[config.mk]
export PLATFORM = asap7
export DESIGN_NAME = icache_miss_arbiter
export DESIGN_NICKNAME = d
export VERILOG_FILES = /design/src/rtl/icache_miss_arbiter.sv
export SDC_FILE = /design/constraint.sdc
export NUM_CORES = 1
export LEC_CHECK = 0
export BUFFER_PORTS_ARGS = -buffer_cell BUFx3_ASAP7_75t_R
export CAP_MARGIN = 20
export CORE_AREA = 1 1 40.2 40.4
export CORNER = BC
export DETAILED_ROUTE_END_ITERATION = 6
export DIE_AREA = 0 0 41.2 41.4
export GPL_TIMING_DRIVEN = 0
export PLACE_DENSITY_LB_ADDON = 0.25
export SETUP_SLACK_MARGIN = 15.0
export SYNTH_ARGS = -nofsm -noshare
export SYNTH_HDL_FRONTEND = slang
export SYNTH_SLANG_ARGS = --single-unit
export TNS_END_PERCENT = 5
[constraint.sdc]
# times in ps, capacitances in fF
create_clock -name clk -period 177 [get_ports clk]
set_input_delay 8.85 -clock clk [delete_from_list [all_inputs] [get_ports clk]]
set_output_delay 8.85 -clock clk [all_outputs]
set_load 5 [all_outputs]
[src/rtl/icache_miss_arbiter.sv]
// I-cache miss arbiter: even/odd demand misses and next-line prefetch share one L2 read port.
// Optional prefetch deduplication is enabled by defining ICACHE_PF_DEDUP_EN.
module icache_miss_arbiter #(
  parameter int XLEN      = 32,
  parameter int LINE_BITS = 512
) (
  input  logic                 clk,
  input  logic                 rst,
  input  logic                 dm_even_valid,
  input  logic [XLEN-1:0]      dm_even_addr,
  output logic                 dm_even_ready,
  input  logic                 dm_odd_valid,
  input  logic [XLEN-1:0]      dm_odd_addr,
  output logic                 dm_odd_ready,
  input  logic                 pf_valid,
  input  logic [XLEN-1:0]      pf_addr,
  output logic                 pf_ready,
  input  logic                 flush,
  output logic                 l2_req_valid,
  output logic [2:0]           l2_req_op,
  output logic [XLEN-1:0]      l2_req_addr,
  input  logic                 l2_req_ready,
  input  logic                 l2_rsp_valid,
  input  logic [LINE_BITS-1:0] l2_rsp_data,
  input  logic [2:0]           l2_rsp_state,
  output logic                 fill_valid,
  output logic [XLEN-1:0]      fill_addr,
  output logic [LINE_BITS-1:0] fill_data,
  output logic [2:0]           fill_state,
  output logic [1:0]           fill_src,
  output logic                 busy
);

  localparam logic [XLEN-1:0] LMASK = ~XLEN'(63);

  typedef enum logic [1:0] {
    S_IDLE,
    S_REQ,
    S_WAIT,
    S_FILL
  } state_e;

  state_e               state_q, state_d;
  logic [XLEN-1:0]      addr_q, addr_d;
  logic [1:0]           src_q, src_d;
  logic [LINE_BITS-1:0] data_q, data_d;
  logic [2:0]           rstate_q, rstate_d;
  logic                 squash_q, squash_d;
  logic                 gnt_even, gnt_odd, gnt_pf;
  logic                 pf_drop, fire;

  always_comb begin
    gnt_even = 1'b0;
    gnt_odd  = 1'b0;
    gnt_pf   = 1'b0;
    if (state_q == S_IDLE && !flush) begin
      priority case (1'b1)
        dm_even_valid: gnt_even = 1'b1;
        dm_odd_valid:  gnt_odd  = 1'b1;
        pf_valid:      gnt_pf   = 1'b1;
        default: ;
      endcase
    end
  end

`ifdef ICACHE_PF_DEDUP_EN
  logic [XLEN-1:0] lf_addr_q, lf_addr_d;
  logic            lf_vld_q, lf_vld_d;
  logic [XLEN-1:0] pf_line;
  logic            dup_lf, dup_even, dup_odd;

  assign pf_line  = pf_addr & LMASK;
  assign dup_lf   = lf_vld_q && (pf_line == lf_addr_q);
  assign dup_even = dm_even_valid
                 && ((dm_even_addr & LMASK) == pf_line);
  assign dup_odd  = dm_odd_valid
                 && ((dm_odd_addr & LMASK) == pf_line);
  assign pf_drop  = gnt_pf && (dup_lf || dup_even || dup_odd);

  // Only fills that reach the cache count as "recently fetched".
  always_comb begin
    lf_addr_d = lf_addr_q;
    lf_vld_d  = lf_vld_q;
    if (fill_valid) begin
      lf_addr_d = addr_q;
      lf_vld_d  = 1'b1;
    end
  end

  always_ff @(posedge clk or negedge rst) begin
    if (!rst) begin
      lf_addr_q <= '0;
      lf_vld_q  <= 1'b0;
    end else begin
      lf_addr_q <= lf_addr_d;
      lf_vld_q  <= lf_vld_d;
    end
  end
`else
  assign pf_drop = 1'b0;
`endif

  assign fire = gnt_even || gnt_odd || (gnt_pf && !pf_drop);

  always_comb begin
    addr_d   = addr_q;
    src_d    = src_q;
    data_d   = data_q;
    rstate_d = rstate_q;
    squash_d = squash_q;
    if (fire) begin
      if (gnt_even) begin
        addr_d = dm_even_addr & LMASK;
        src_d  = 2'd0;
      end else if (gnt_odd) begin
        addr_d = dm_odd_addr & LMASK;
        src_d  = 2'd1;
      end else begin
        addr_d = pf_addr & LMASK;
        src_d  = 2'd2;
      end
    end
    if (state_q == S_WAIT && l2_rsp_valid) begin
      data_d   = l2_rsp_data;
      rstate_d = l2_rsp_state;
    end
    if (state_q == S_IDLE) begin
      squash_d = 1'b0;
    end else if (flush) begin
      squash_d = 1'b1;
    end
  end

  always_ff @(posedge clk or negedge rst) begin
    if (!rst) begin
      state_q <= S_IDLE;
    end else begin
      state_q <= state_d;
    end
  end

  always_ff @(posedge clk or negedge rst) begin
    if (!rst) begin
      addr_q   <= '0;
      src_q    <= '0;
      data_q   <= '0;
      rstate_q <= '0;
      squash_q <= 1'b0;
    end else begin
      addr_q   <= addr_d;
      src_q    <= src_d;
      data_q   <= data_d;
      rstate_q <= rstate_d;
      squash_q <= squash_d;
    end
  end

  always_comb begin
    state_d = state_q;
    unique case (state_q)
      S_IDLE: if (fire) state_d = S_REQ;
      S_REQ:  if (l2_req_ready) state_d = S_WAIT;
      S_WAIT: if (l2_rsp_valid) state_d = S_FILL;
      S_FILL: state_d = S_IDLE;
      default: state_d = S_IDLE;
    endcase
  end

  // Grants are gated by rst so nothing escapes while reset is held.
  always_comb begin
    dm_even_ready = rst && gnt_even;
    dm_odd_ready  = rst && gnt_odd;
    pf_ready      = rst && gnt_pf;
    l2_req_valid  = (state_q == S_REQ);
    l2_req_op     = l2_req_valid ? 3'd1 : 3'd0;
    l2_req_addr   = l2_req_valid ? addr_q : '0;
    fill_valid    = (state_q == S_FILL)
                 && !squash_q && !flush;
    fill_addr     = fill_valid ? addr_q : '0;
    fill_data     = fill_valid ? data_q : '0;
    fill_state    = fill_valid ? rstate_q : '0;
    fill_src      = fill_valid ? src_q : '0;
    busy          = (state_q != S_IDLE);
  end

endmodule

== Word level (Yosys, flattened, before mapping) ==
Cells that the tools add are included.

* Flip-flop bits (word level): 552
* Input bits: 619
* Output and inout bits: 590
* Word-level logic and storage cells: 52

* Equal/unequal tests: 6
* Mux-type cells: 25
* Reductions and logical operators: 15

{| class="wikitable"
|+ Operators by type and width
! kind !! number
|-
| 2-to-1 mux 512 bit || 1
|-
| 2-to-1 mux 32 bit || 4
|-
| 2-to-1 mux 1 bit || 12
|-
| 2-to-1 mux 2 bit || 6
|-
| case mux 2 bit (4 select lines) || 1
|-
| logical AND 1 bit || 7
|-
| equality test 2 bit (second input constant) || 2
|-
| != test 2 bit (second input constant) || 2
|-
| nonzero test 2 bit || 2
|-
| 2-to-1 mux 3 bit || 1
|-
| AND reduction 3 bit || 1
|-
| equality test 2 x 1 -> 1 bit (second input constant) || 1
|-
| zero test 1 bit || 2
|-
| zero test 2 bit || 1
|-
| logical OR 1 bit || 2
|-
| != test 2 x 1 -> 1 bit (second input constant) || 1
|}

== Logic depth before layout (Yosys ltp) ==
Gate-level depths: netlist (run 1).

* Depth in word-level cells: 7
* Mapped depth: 8
* Depth with buffers taken out: 5

== Worst setup path before layout (run 1) ==
No wires, ideal clock.

* Path type: reg2out
* Start point: reg state_q[0]
* End point: out fill_data[414]
* Arrival: 188.6 ps
* Required time: 168.2 ps
* Path slack: -20.5 ps
* Stages on the path, launching flop included: 7
* Path buffers: 4
* Cells stage by stage: DFFASRHQNx1 > OR4x1 > BUFx3 > BUFx3 > BUFx3 > BUFx2 > NOR2x1

* Longest elaborated chain between the ends: 4

{| class="wikitable"
|+ RTL lines
! item !! RTL line !! RTL
|-
| from (decl) || 43 || <nowiki>state_e state_q, state_d;</nowiki>
|-
| from (signal assigned) || 138 || <nowiki>state_q <= state_d;</nowiki>
|-
| equality test 2 bit || 177 || <nowiki>fill_valid = (state_q == S_FILL)</nowiki>
|-
| logical AND 1 bit (2 in a row) || 178 || <nowiki>&& !squash_q && !flush;</nowiki>
|-
| 2-to-1 mux 512 bit || 180 || <nowiki>fill_data = fill_valid ? data_q : '0;</nowiki>
|-
| to (decl) || 28 || <nowiki>output logic [LINE_BITS-1:0] fill_data,</nowiki>
|}

No other way between the ends.

==> results.py, run 1 <==
metrics = {
    "sta": {
        "min_period_ps": 298,
        "finalHoldViolations": 314,
        "maxSlewViolCount": 48,
        "finalSetupViolCount": 1338,
        "final.setup_skew_ps": 6.46,
        "rsz0062_at_grt": "true",
        "slew_headroom_pct": -7.96,
        "setup_tns_ps": -90389,
        "worst_slew_pin_slew_ps": 345,
        "whs_ps": -40.9,
        "worst_slack_ps": -121,
        "timing.final.crit_share_pct": 168,
        "max_freq_mhz": 3360,
    },
    "finish": {
        "postLayoutCellArea_um2": 704,
        "n_fill_cell": 7425,
        "finalNonFillerCells": 6782,
        "layout.nets": 7013,
        "drive_above_1_share_pct": 57.7,
        "syn_to_final_growth_pct": 85.2,
        "antenna_cells": 0,
    },
    "place": {
        "dp_hpwl_mm": 12.6,
        "place_ws_ps": -83.7,
        "gp_congestion": 0.633,
        "dp.cells": 4626,
        "placed_area_um2": 525,
        "placement.io_buffers": 1176,
    },
    "grt": {
        "grt_use_m3_pct": 20.8,
        "grt_pass1_wl_mm": 22.4,
        "grt_max_degree": 123,
        "grt.overflow.total": 0,
        "grt.busiest_layer": "M2",
        "grt_pass1_vias": 33740,
        "grt_util_m4_pct": 6.19,
        "grt_util_m2_pct": 23.0,
        "grt_usage_pct": 10.9,
    },
    "power": {
        "power.leakage_nw": 394,
        "internal_power_mw": 15.4,
        "irDropWorstVdd_v": 0.0102,
        "switching_power_mw": 8.69,
        "power_frac_clock_pct": 16.6,
        "swShare_pct": 36.0,
        "seqPwrFrac_pct": 42.2,
        "combPwrFrac_pct": 41.2,
        "p_per_area_nw_per_um2": 34300,
    },
    "synth": {
        "synth_warnings": 1,
        "ys_ff_latch": 546,
        "synth_cell_types": 27,
        "synth_cells": 2524,
        "synthTopCellsByArea": "DFFASRHQNx1 54%, NOR2x1 24%, AO21x1 12%",
        "yosysTopAreaCellShare_pct": 54.4,
        "synth_area_um2": 380,
        "ys_seq_area_share_pct": 54.4,
        "async_flop_share_pct": 100,
        "syn-mean-instance-area_um2": 0.151,
        "synth_ff_type": "DFFASRHQNx1",
        "synth_top_area_cell": "DFFASRHQNx1",
    },
    "die": {
        "die_height_um": 41.4,
        "boundaryPins": 1209,
        "core_area_um2": 1530,
        "start_util_pct": 24.8,
        "die_area_um2": 1710,
        "row_count": 145,
        "die_x_um": 41.2,
    },
    "routing": {
        "route.vias.total": 42167,
        "firstDrtPassIters": 5,
        "drc": 0,
        "ant_nets": 0,
        "wire_per_inst_um": 2.54,
        "routed_wl_mm": 17.2,
        "via_per_inst": 6.22,
        "drt_iter0_drc": 708,
    },
    "critical_path": {
        "timing.rr.start": "state_q[1]",
        "worstPathArrival_ps": 394,
        "required_ps": 273,
        "worstSetupStartpointType": "input pin",
        "end_kind": "asynchronous set/reset pin",
        "reg2reg_depth": 8,
        "crit_type": "input pin to asynchronous set/reset pin",
        "rrSetupSlack_ps": -53,
        "path_max_fanout": 122,
        "r2r_end": "data_q[472]",
    },
    "worst_hold_path": {
        "hp-start": "dm_even_addr[25]",
        "worstHoldPathType": "input pin to flop",
        "min_path_cells": 3,
        "min_to": "addr_q[25]",
    },
    "cts": {
        "clk_latency_ps": 72,
        "cts_buffer_depth": 3,
        "clock_sinks": 546,
        "cts_max_level": 2,
        "cts_tree": "done",
        "cts.root.buffer_cell": "BUFx8",
        "clkTransAtPathRegs_ps": 17,
        "cts-buffers-inserted": 34,
    },
    "status": {
        "violations": "hold timing, slew limit, setup timing",
        "status": "complete, but fails checks",
    },
    "job": {
        "maxCapViolations": 0,
    },
}
## worst max path at each step
| stage | startpoint | to | slack [ps] | depth (start not counted) |
|---|---|---|---|---|
| 4_1_cts | squash_q | fill_data[478] | -118 | 9 |
| 6_report | rst | data_q[233] | -121 | 5 |
| 2_1_floorplan | state_q[0] | addr_q[12] | -15 | 7 |
| 3_3_place_gp | rst | data_q[237] | -464 | 1 |
| 3_5_place_dp | state_q[1] | data_q[48] | -84 | 7 |
| 5_1_grt | squash_q | fill_data[453] | -123 | 9 |
## sequential cells by signal, summed over array words and instances, names as in the netlist
name / flops
rstate_q: 3
squash_q: 1
src_q: 2
data_q: 512
addr_q: 26
state_q: 2
## cells in the mapped netlist, types with 2 or more instances
master	count
NOR2x1	1033
DFFASRHQNx1	546
AO21x1	543
BUFx2	127
BUFx3	76
INVx1	34
AND3x1	29
AND2x2	28
OA21x2	27
AO32x1	26
AO22x2	20
BUFx6f	11
AO22x1	6
AND4x1	2
BUFx4f	2
OAI21x1	2
OR3x1	2
## metrics by stage
| step | hold slack (ps) | total power [mW] | utilization [%] |
|---|---|---|---|
| floorplan | -8.05 | 16.7 | - |
| global placement | 22.7 | 18.8 | 34.1 |
| detailed placement | 22.8 | 18.7 | 34.2 |
| CTS | -59.2 | 23.4 | 40.3 |
| global route | -49.6 | 24.8 | 46.0 |
| finish | -40.9 | 24.1 | 46.0 |
## cell families after synthesis
family          Yosys count  share of synthesized area (%)
simple gates           1098                           25.3
compound gates          627                           15.2
flops                   546                           54.4
buf+inv                 251                           5.08
other cells               2                         0.0230
## what timing repair did
action / CTS / global route
hold endpoints to repair: 734 / 586
gates cloned: 6 / 0
endpoints found under the setup margin: 1120 / 1347
setup buffers: 11 / 1
hold buffers: 943 / 1133
## layout by cell type (no fill, tap or decap), drive strengths merged
master and instances:
AO32 26, AOI22 1, AND3 29, AO211 1, OR2 1, CKINVDC 1, AO22 26, OA21 27
INV 43, BUF 3544, OAI21 2, NOR2 1033, DFFASRHQN 546, TIELO 14, AND4 2, AND2 29
OR3 2, AO21 543, OR4 2, OA211 1, TIEHI 546
## critical path, stage by stage
cell    delay, ps
BUFx12         14
BUFx24         17
BUFx8          33
BUFx24         41
BUFx24         57
## routing by layer
| layer | up-vias | routed length, µm |
|---|---|---|
| M4 | 805 | 2410 |
| M1 | 15269 | - |
| M6 | 0 | 0 |
| M3 | 3532 | 8090 |
| M5 | 6 | 980 |
| M7 | - | 0 |
| M2 | 22555 | 5740 |
## layout make-up
class,count,area [µm²],area share [%]
plain buffers,216,24.1,3.42
clock buffers,52,13.5,1.92
clock inverters,9,1.12,0.159
inverters,35,1.63,0.232
multi-input cells,1725,158,22.4
flip-flops and latches,546,207,29.4
well taps,363,10.6,1.50
tie cells,560,24.5,3.48
repair buffers,3276,264,37.5
## power by group through the flow
| stage | Clock, mW | Sequential, mW | Combinational [mW] |
|---|---|---|---|
| 2_1_floorplan | 0 | 10.0 | 6.67 |
| 3_3_place_gp | 0 | 10.3 | 8.44 |
| 3_5_place_dp | 0 | 10.2 | 8.51 |
| 4_1_cts | 4.06 | 10.1 | 9.21 |
| 5_1_grt | 4.19 | 10.3 | 10.3 |
| 6_report | 4.01 | 10.2 | 9.95 |
Power figures use the tool's default switching activity.
==> inputs of run 2 (changes only) <==
--- a/config.mk
+++ b/config.mk
@@ -13,7 +13,7 @@
 export DIE_AREA = 0 0 41.2 41.4
 export GPL_TIMING_DRIVEN = 0
 export PLACE_DENSITY_LB_ADDON = 0.25
-export SETUP_SLACK_MARGIN = 15.0
+export SETUP_SLACK_MARGIN = 40.0
 export SYNTH_ARGS = -nofsm -noshare
 export SYNTH_HDL_FRONTEND = slang
 export SYNTH_SLANG_ARGS = --single-unit
==> constraint.sdc (replaced) <==
# times in ps, capacitances in fF
create_clock -name clk -period 315 [get_ports clk]
set_input_delay 15.75 -clock clk [delete_from_list [all_inputs] [get_ports clk]]
set_output_delay 15.75 -clock clk [all_outputs]
set_load 5 [all_outputs]
==> run 2 against run 1 <==
Against the previous run:
- the run ends with hold timing unresolved
- clock skew increased by 0.67 ps
- global-route usage decreased by 0.090 points
- sequential cell count unchanged
- largest power group is now combinational logic
- via count decreased by 2.1%
==> results.py, run 2 (synthesized netlist as in run 1, its figures left out) <==
metrics = {
    "critical_path": {
        "cpLargestDelayFamily": "buffers and inverters",
        "timing.critical_path.mode_cell": "BUFx4f",
        "cp_num_buf_inv": 5,
        "r2r_end": "data_q[147]",
        "worstSetupStartpointType": "flop",
        "crit_chain": "INVx1, OR4x1, BUFx6f, BUFx4f, BUFx4f, NOR2x1, BUFx3",
        "crit_type": "flop to primary output",
        "end_kind": "primary output",
        "timing.rr.start": "state_q[1]",
        "cp_slowest_cell": "DFFASRHQNx1",
        "worst-path-stages": 7,
        "reg2reg_depth": 9,
        "slowest_delay_ps": 40,
        "rrSetupSlack_ps": 57,
        "path_max_fanout": 10,
        "required_ps": 299,
        "worstPathArrival_ps": 266,
    },
    "finish": {
        "antenna_cells": 0,
        "seq_area_um2": 207,
        "n_fill_cell": 7900,
        "layout.nets": 7001,
        "largest_register_ffs": 512,
        "mostFrequentLayoutCells": "2163 x BUFx2, 1240 x BUFx3, 1023 x NOR2x1",
        "largest-register": "data_q",
        "syn_to_final_growth_pct": 82.5,
        "drive_above_1_share_pct": 56.7,
        "mostFrequentLayoutCell": "BUFx2",
        "top_regs": "data_q (512), addr_q (26), rstate_q (3)",
        "multi_input_area_um2": 155,
    },
    "power": {
        "internal_power_mw": 9.64,
        "irDropWorstVdd_v": 0.00638,
        "swShare_pct": 34.7,
        "power_frac_clock_pct": 15.4,
        "p_per_area_nw_per_um2": 21300,
        "switching_power_mw": 5.11,
        "combPwrFrac_pct": 46.2,
        "total_power_mw": 14.8,
        "power.leakage_nw": 378,
        "seqPwrFrac_pct": 38.4,
    },
    "sta": {
        "slew_headroom_pct": 7.05,
        "finalSetupViolCount": 0,
        "min_period_ps": 281,
        "timing.final.crit_share_pct": 89.3,
        "finalHoldViolations": 319,
        "max_freq_mhz": 3550,
        "final.setup_skew_ps": 7.13,
        "setup_tns_ps": 0,
        "maxSlewViolCount": 0,
        "whs_ps": -22.0,
        "worst_slew_pin_slew_ps": 297,
        "rsz0062_at_grt": "true",
    },
    "die": {
        "die_height_um": 41.4,
        "row_count": 145,
        "core_area_um2": 1530,
        "die_area_um2": 1710,
        "start_util_pct": 24.8,
        "die_x_um": 41.2,
        "boundaryPins": 1209,
    },
    "cts": {
        "cts_tree": "done",
        "cts_max_level": 2,
        "clock_sinks": 546,
        "cts.root.buffer_cell": "BUFx8",
        "clk_latency_ps": 73,
        "cts-buffers-inserted": 35,
        "cts_buffer_depth": 3,
        "clkTransAtPathRegs_ps": 14,
    },
    "routing": {
        "route.vias.total": 41281,
        "firstDrtPassIters": 4,
        "routed_wl_mm": 16.8,
        "wire_per_inst_um": 2.48,
        "via_per_inst": 6.10,
        "ant_nets": 0,
        "drc": 0,
        "drt_iter0_drc": 680,
    },
    "worst_hold_path": {
        "min_path_cells": 4,
        "hp-start": "pf_addr[17]",
        "min_to": "addr_q[17]",
        "worstHoldPathType": "input pin to flop",
    },
    "grt": {
        "grt_max_degree": 132,
        "grt_usage_pct": 10.8,
        "grt_pass1_wl_mm": 22.2,
        "grt.overflow.total": 0,
        "grt_pass1_vias": 33721,
    },
    "job": {
        "maxCapViolations": 0,
    },
    "status": {
        "violations": "hold timing",
        "status": "complete, but fails checks",
    },
    "place": {
        "gp_congestion": 0.648,
        "dp_hpwl_mm": 12.5,
        "placement.io_buffers": 1176,
    },
}
run 2: cell count changes in the layout (fill, tap and decap cells not counted), moves of 3 or more:
cell	delta
BUFx12	-5
BUFx12f	-14
BUFx16f	+3
BUFx2	+5
BUFx3	+85
BUFx4f	-23
BUFx6f	-69
INVx3	+3
INVx4	-4
NOR2x1	+58
NOR2x2	-58
run 2: timing repair:
item                       in CTS  in global routing
setup buffers                   3                  1
pin swaps                       0                  0
hold endpoints to repair      658                546
hold buffers                  941               1129
setup endpoints to repair     545                664
gates cloned                    5                  2
run 2: area by class of cell:
class / count / share of cell area (%)
tie: 560 / 3.53
buffer: 216 / 3.05
clock buffer: 52 / 1.95
inverter: 35 / 0.229
clock inverter: 11 / 0.313
sequential: 546 / 29.8
multi-input combinational: 1725 / 22.3
timing repair buffer: 3263 / 37.3
tap: 363 / 1.52
run 2: worst max-delay path by stage:
stage               slack, ps        from              to
finish                     34    squash_q  fill_data[256]
global route               11    squash_q  fill_data[419]
CTS                        24    squash_q  fill_data[449]
detailed placement         54  state_q[0]  fill_data[380]
global placement         -391         rst        pf_ready
floorplan                 111  state_q[0]  fill_data[414]
run 2: through the flow:
stage / cells / setup slack (ps) / utilization (%) / hold WS [ps] / cell area (µm²)
floorplan: 3082 / 111 / - / -1.15 / 405
global placement: 4621 / -391 / 33.8 / 29.6 / 518
detailed placement: 4625 / 54.4 / 33.9 / 24.9 / 520
CTS: 5637 / 24.1 / 39.8 / -55.5 / 610
global route: 6771 / 10.9 / 45.3 / -31.9 / 694
finish: 6771 / 33.6 / 45.3 / -22.0 / 694
run 2: power by group through the flow:
stage | Combinational (mW) | Clock (mW) | Sequential (mW)
finish | 6.82 | 2.27 | 5.66
global route | 7.09 | 2.36 | 5.73
CTS | 5.90 | 2.29 | 5.65
detailed placement | 4.73 | 0 | 5.69
global placement | 4.69 | 0 | 5.76
floorplan | 3.71 | 0 | 5.58
run 2: layer usage:
metal  vias to the layer above  track usage, %  wire length (µm)
M5                          10            5.12              1030
M6                           2         0.00723                 1
M2                       21981            21.7              5490
M4                         766            6.64              2420
M7                           -          0.0584                 9
M1                       15246               -                 -
M3                        3276            20.2              7870
run 2: worst register-to-register path: stages (launching register included):
cell	delay, ps
DFFASRHQNx1	44
BUFx3	19
INVx1	9
AND3x1	20
BUFx2	21
BUFx3	28
BUFx2	34
BUFx3	34
AO21x1	22
BUFx2	13
==> inputs of run 3 (changes only) <==
--- a/config.mk
+++ b/config.mk
@@ -7,10 +7,12 @@
 export LEC_CHECK = 0
 export BUFFER_PORTS_ARGS = -buffer_cell BUFx3_ASAP7_75t_R
 export CAP_MARGIN = 20
-export CORE_AREA = 1 1 40.2 40.4
+export CELL_PAD_IN_SITES_DETAIL_PLACEMENT = 2
+export CELL_PAD_IN_SITES_GLOBAL_PLACEMENT = 2
+export CORE_AREA = 1 1 39.9 40.1
 export CORNER = BC
 export DETAILED_ROUTE_END_ITERATION = 6
-export DIE_AREA = 0 0 41.2 41.4
+export DIE_AREA = 0 0 40.9 41.1
 export GPL_TIMING_DRIVEN = 0
 export PLACE_DENSITY_LB_ADDON = 0.25
 export SETUP_SLACK_MARGIN = 40.0
==> run 3 against run 2 <==
Against the previous run:
- the run still ends with hold timing unresolved
- via count up 8.9%
- clock skew up 3.7 ps
- count of clock-buffer cells in the layout down 2
- sequential cell count unchanged
- non-clock buffer count up 9
- critical path depth up 1
- critical path type unchanged
- critical endpoint is now fill_data[417]
- highest routed layer is now M6
==> results.py, run 3 (synthesized netlist as in run 1, its figures left out) <==
metrics = {
    "status": {
        "status": "complete, but fails checks",
        "violations": "hold timing",
    },
    "power": {
        "internal_power_mw": 9.75,
        "seqPwrFrac_pct": 37.5,
        "total_power_mw": 15.4,
        "irDropWorstVdd_v": 0.00693,
        "combPwrFrac_pct": 47.4,
        "power.leakage_nw": 384,
        "p_per_area_nw_per_um2": 22100,
        "swShare_pct": 36.6,
        "power_frac_clock_pct": 15.1,
        "switching_power_mw": 5.64,
    },
    "finish": {
        "postLayoutCellArea_um2": 697,
        "antenna_cells": 0,
        "drive_above_1_share_pct": 56.9,
        "mostFrequentLayoutCell": "BUFx2",
        "mostFrequentLayoutCells": "2166 x BUFx2, 1233 x BUFx3, 1017 x NOR2x1",
        "top_regs": "data_q (512), addr_q (26), rstate_q (3)",
        "largest_register_ffs": 512,
        "syn_to_final_growth_pct": 83.3,
        "largest-register": "data_q",
        "layout.nets": 7010,
        "utilization_pct": 46.2,
    },
    "routing": {
        "wire_per_inst_um": 3.39,
        "route.vias.total": 44968,
        "drt_iter0_drc": 707,
        "m2_length_mm": 7.17,
        "via_per_inst": 6.64,
        "wl_m3_mm": 11.6,
        "routed_wl_mm": 23.0,
        "firstDrtPassIters": 4,
        "drc": 0,
        "dr_wl_m4_mm": 2.95,
        "ant_nets": 0,
    },
    "sta": {
        "whs_ps": -27.1,
        "rsz0062_at_grt": "true",
        "final.setup_skew_ps": 10.8,
        "finalSetupViolCount": 0,
        "maxSlewViolCount": 0,
        "worst_slack_ps": 21.1,
        "finalHoldViolations": 333,
        "max_freq_mhz": 3400,
        "min_period_ps": 294,
        "slew_headroom_pct": 2.51,
        "worst_slew_pin_slew_ps": 312,
        "timing.final.crit_share_pct": 93.3,
    },
    "cts": {
        "clock_sinks": 546,
        "cts_buffer_depth": 3,
        "cts_max_level": 2,
        "cts_tree": "done",
        "cts-buffers-inserted": 35,
        "clkTransAtPathRegs_ps": 15,
        "clk_latency_ps": 78,
        "cts.root.buffer_cell": "BUFx8",
    },
    "grt": {
        "grt_max_degree": 112,
        "grt.overflow.total": 0,
        "grt_pass1_vias": 35972,
        "grt_pass1_wl_mm": 25.0,
        "grt_usage_pct": 12.6,
    },
    "die": {
        "die_x_um": 40.9,
        "die_area_um2": 1680,
        "boundaryPins": 1209,
        "start_util_pct": 25.2,
        "row_count": 144,
        "core_area_um2": 1510,
        "die_height_um": 41.1,
    },
    "worst_hold_path": {
        "min_path_cells": 4,
        "min_to": "addr_q[24]",
        "worstHoldPathType": "input pin to flop",
        "hp-start": "pf_addr[24]",
    },
    "critical_path": {
        "crit_type": "flop to primary output",
        "worstSetupStartpointType": "flop",
        "timing.rr.start": "state_q[1]",
        "rrSetupSlack_ps": 52,
        "path_max_fanout": 10,
        "end_kind": "primary output",
        "required_ps": 299,
        "r2r_end": "data_q[41]",
        "reg2reg_depth": 9,
        "worstPathArrival_ps": 278,
    },
    "place": {
        "dp_hpwl_mm": 13.5,
        "place_ws_ps": 54.5,
        "placed_area_um2": 520,
        "placement.io_buffers": 1176,
        "gp_congestion": 0.633,
    },
    "job": {
        "maxCapViolations": 0,
    },
}
## run 3: cell count changes in the layout (fill, tap and decap cells not counted), sizes merged
cell / change
BUF: +7
CKINVDC: -3
INV: +4
## run 3: worst max-delay path by stage
stage | startpoint | endpoint | slack (ps)
final | squash_q | fill_data[417] | 21
after global routing | squash_q | fill_data[417] | 8
after CTS | squash_q | fill_data[469] | 25
after detailed placement | state_q[0] | fill_data[367] | 54
after global placement | rst | pf_ready | -365
after floorplan | state_q[0] | fill_data[414] | 111
## run 3: stage by stage
stage | hold slack [ps] | TNS, ps | instances
2_1_floorplan | -1.15 | 0 | 3082
3_3_place_gp | 29.6 | -116778 | 4619
3_5_place_dp | 20.7 | 0 | 4624
4_1_cts | -56.3 | 0 | 5636
5_1_grt | -31.2 | 0 | 6777
6_report | -27.1 | 0 | 6777
## run 3: layout make-up
cell class | instances | area, µm²
Sequential cell | 546 | 207
Tie cell | 560 | 24.5
Clock buffer | 50 | 13.6
Fill cell | 10145 | 812
Buffer | 216 | 22.4
Clock inverter | 12 | 1.49
Tap cell | 361 | 10.5
Inverter | 35 | 1.59
Multi-Input combinational cell | 1725 | 155
Timing Repair Buffer | 3272 | 261
## run 3: repair_timing
action,CTS,global route
hold endpoints to repair,733,546
cloned,6,4
endpoints found under the setup margin,545,627
gates resized for setup,185,5
hold buffers,942,1131
pin swaps,0,0
setup buffers,2,2
## run 3: power groups by stage
stage | combinational (mW) | clock, mW | sequential (mW)
floorplan | 3.71 | 0 | 5.58
global placement | 4.71 | 0 | 5.74
detailed placement | 4.76 | 0 | 5.69
CTS | 5.97 | 2.32 | 5.65
global route | 7.53 | 2.40 | 5.82
finish | 7.30 | 2.32 | 5.77
## run 3: metal layers
layer / GRT usage [%] / share of wire (%) / up-vias
M4: 7.56 / 13 / 839
M6: 0 / 0.0087 / 0
M3: 24.1 / 51 / 3744
M5: 5.79 / 5.3 / 20
M2: 24.8 / 31 / 25102
M1: - / - / 15263
M7: 0 / 0 / -
## run 3: worst max-delay path, cell delays in order (launching register included)
cell         delay [ps]
DFFASRHQNx1          40
INVx1                 9
OR4x1                26
BUFx6f               17
BUFx12f              18
BUFx12f              18
BUFx6f               23
NOR2x1               10
BUFx3                18
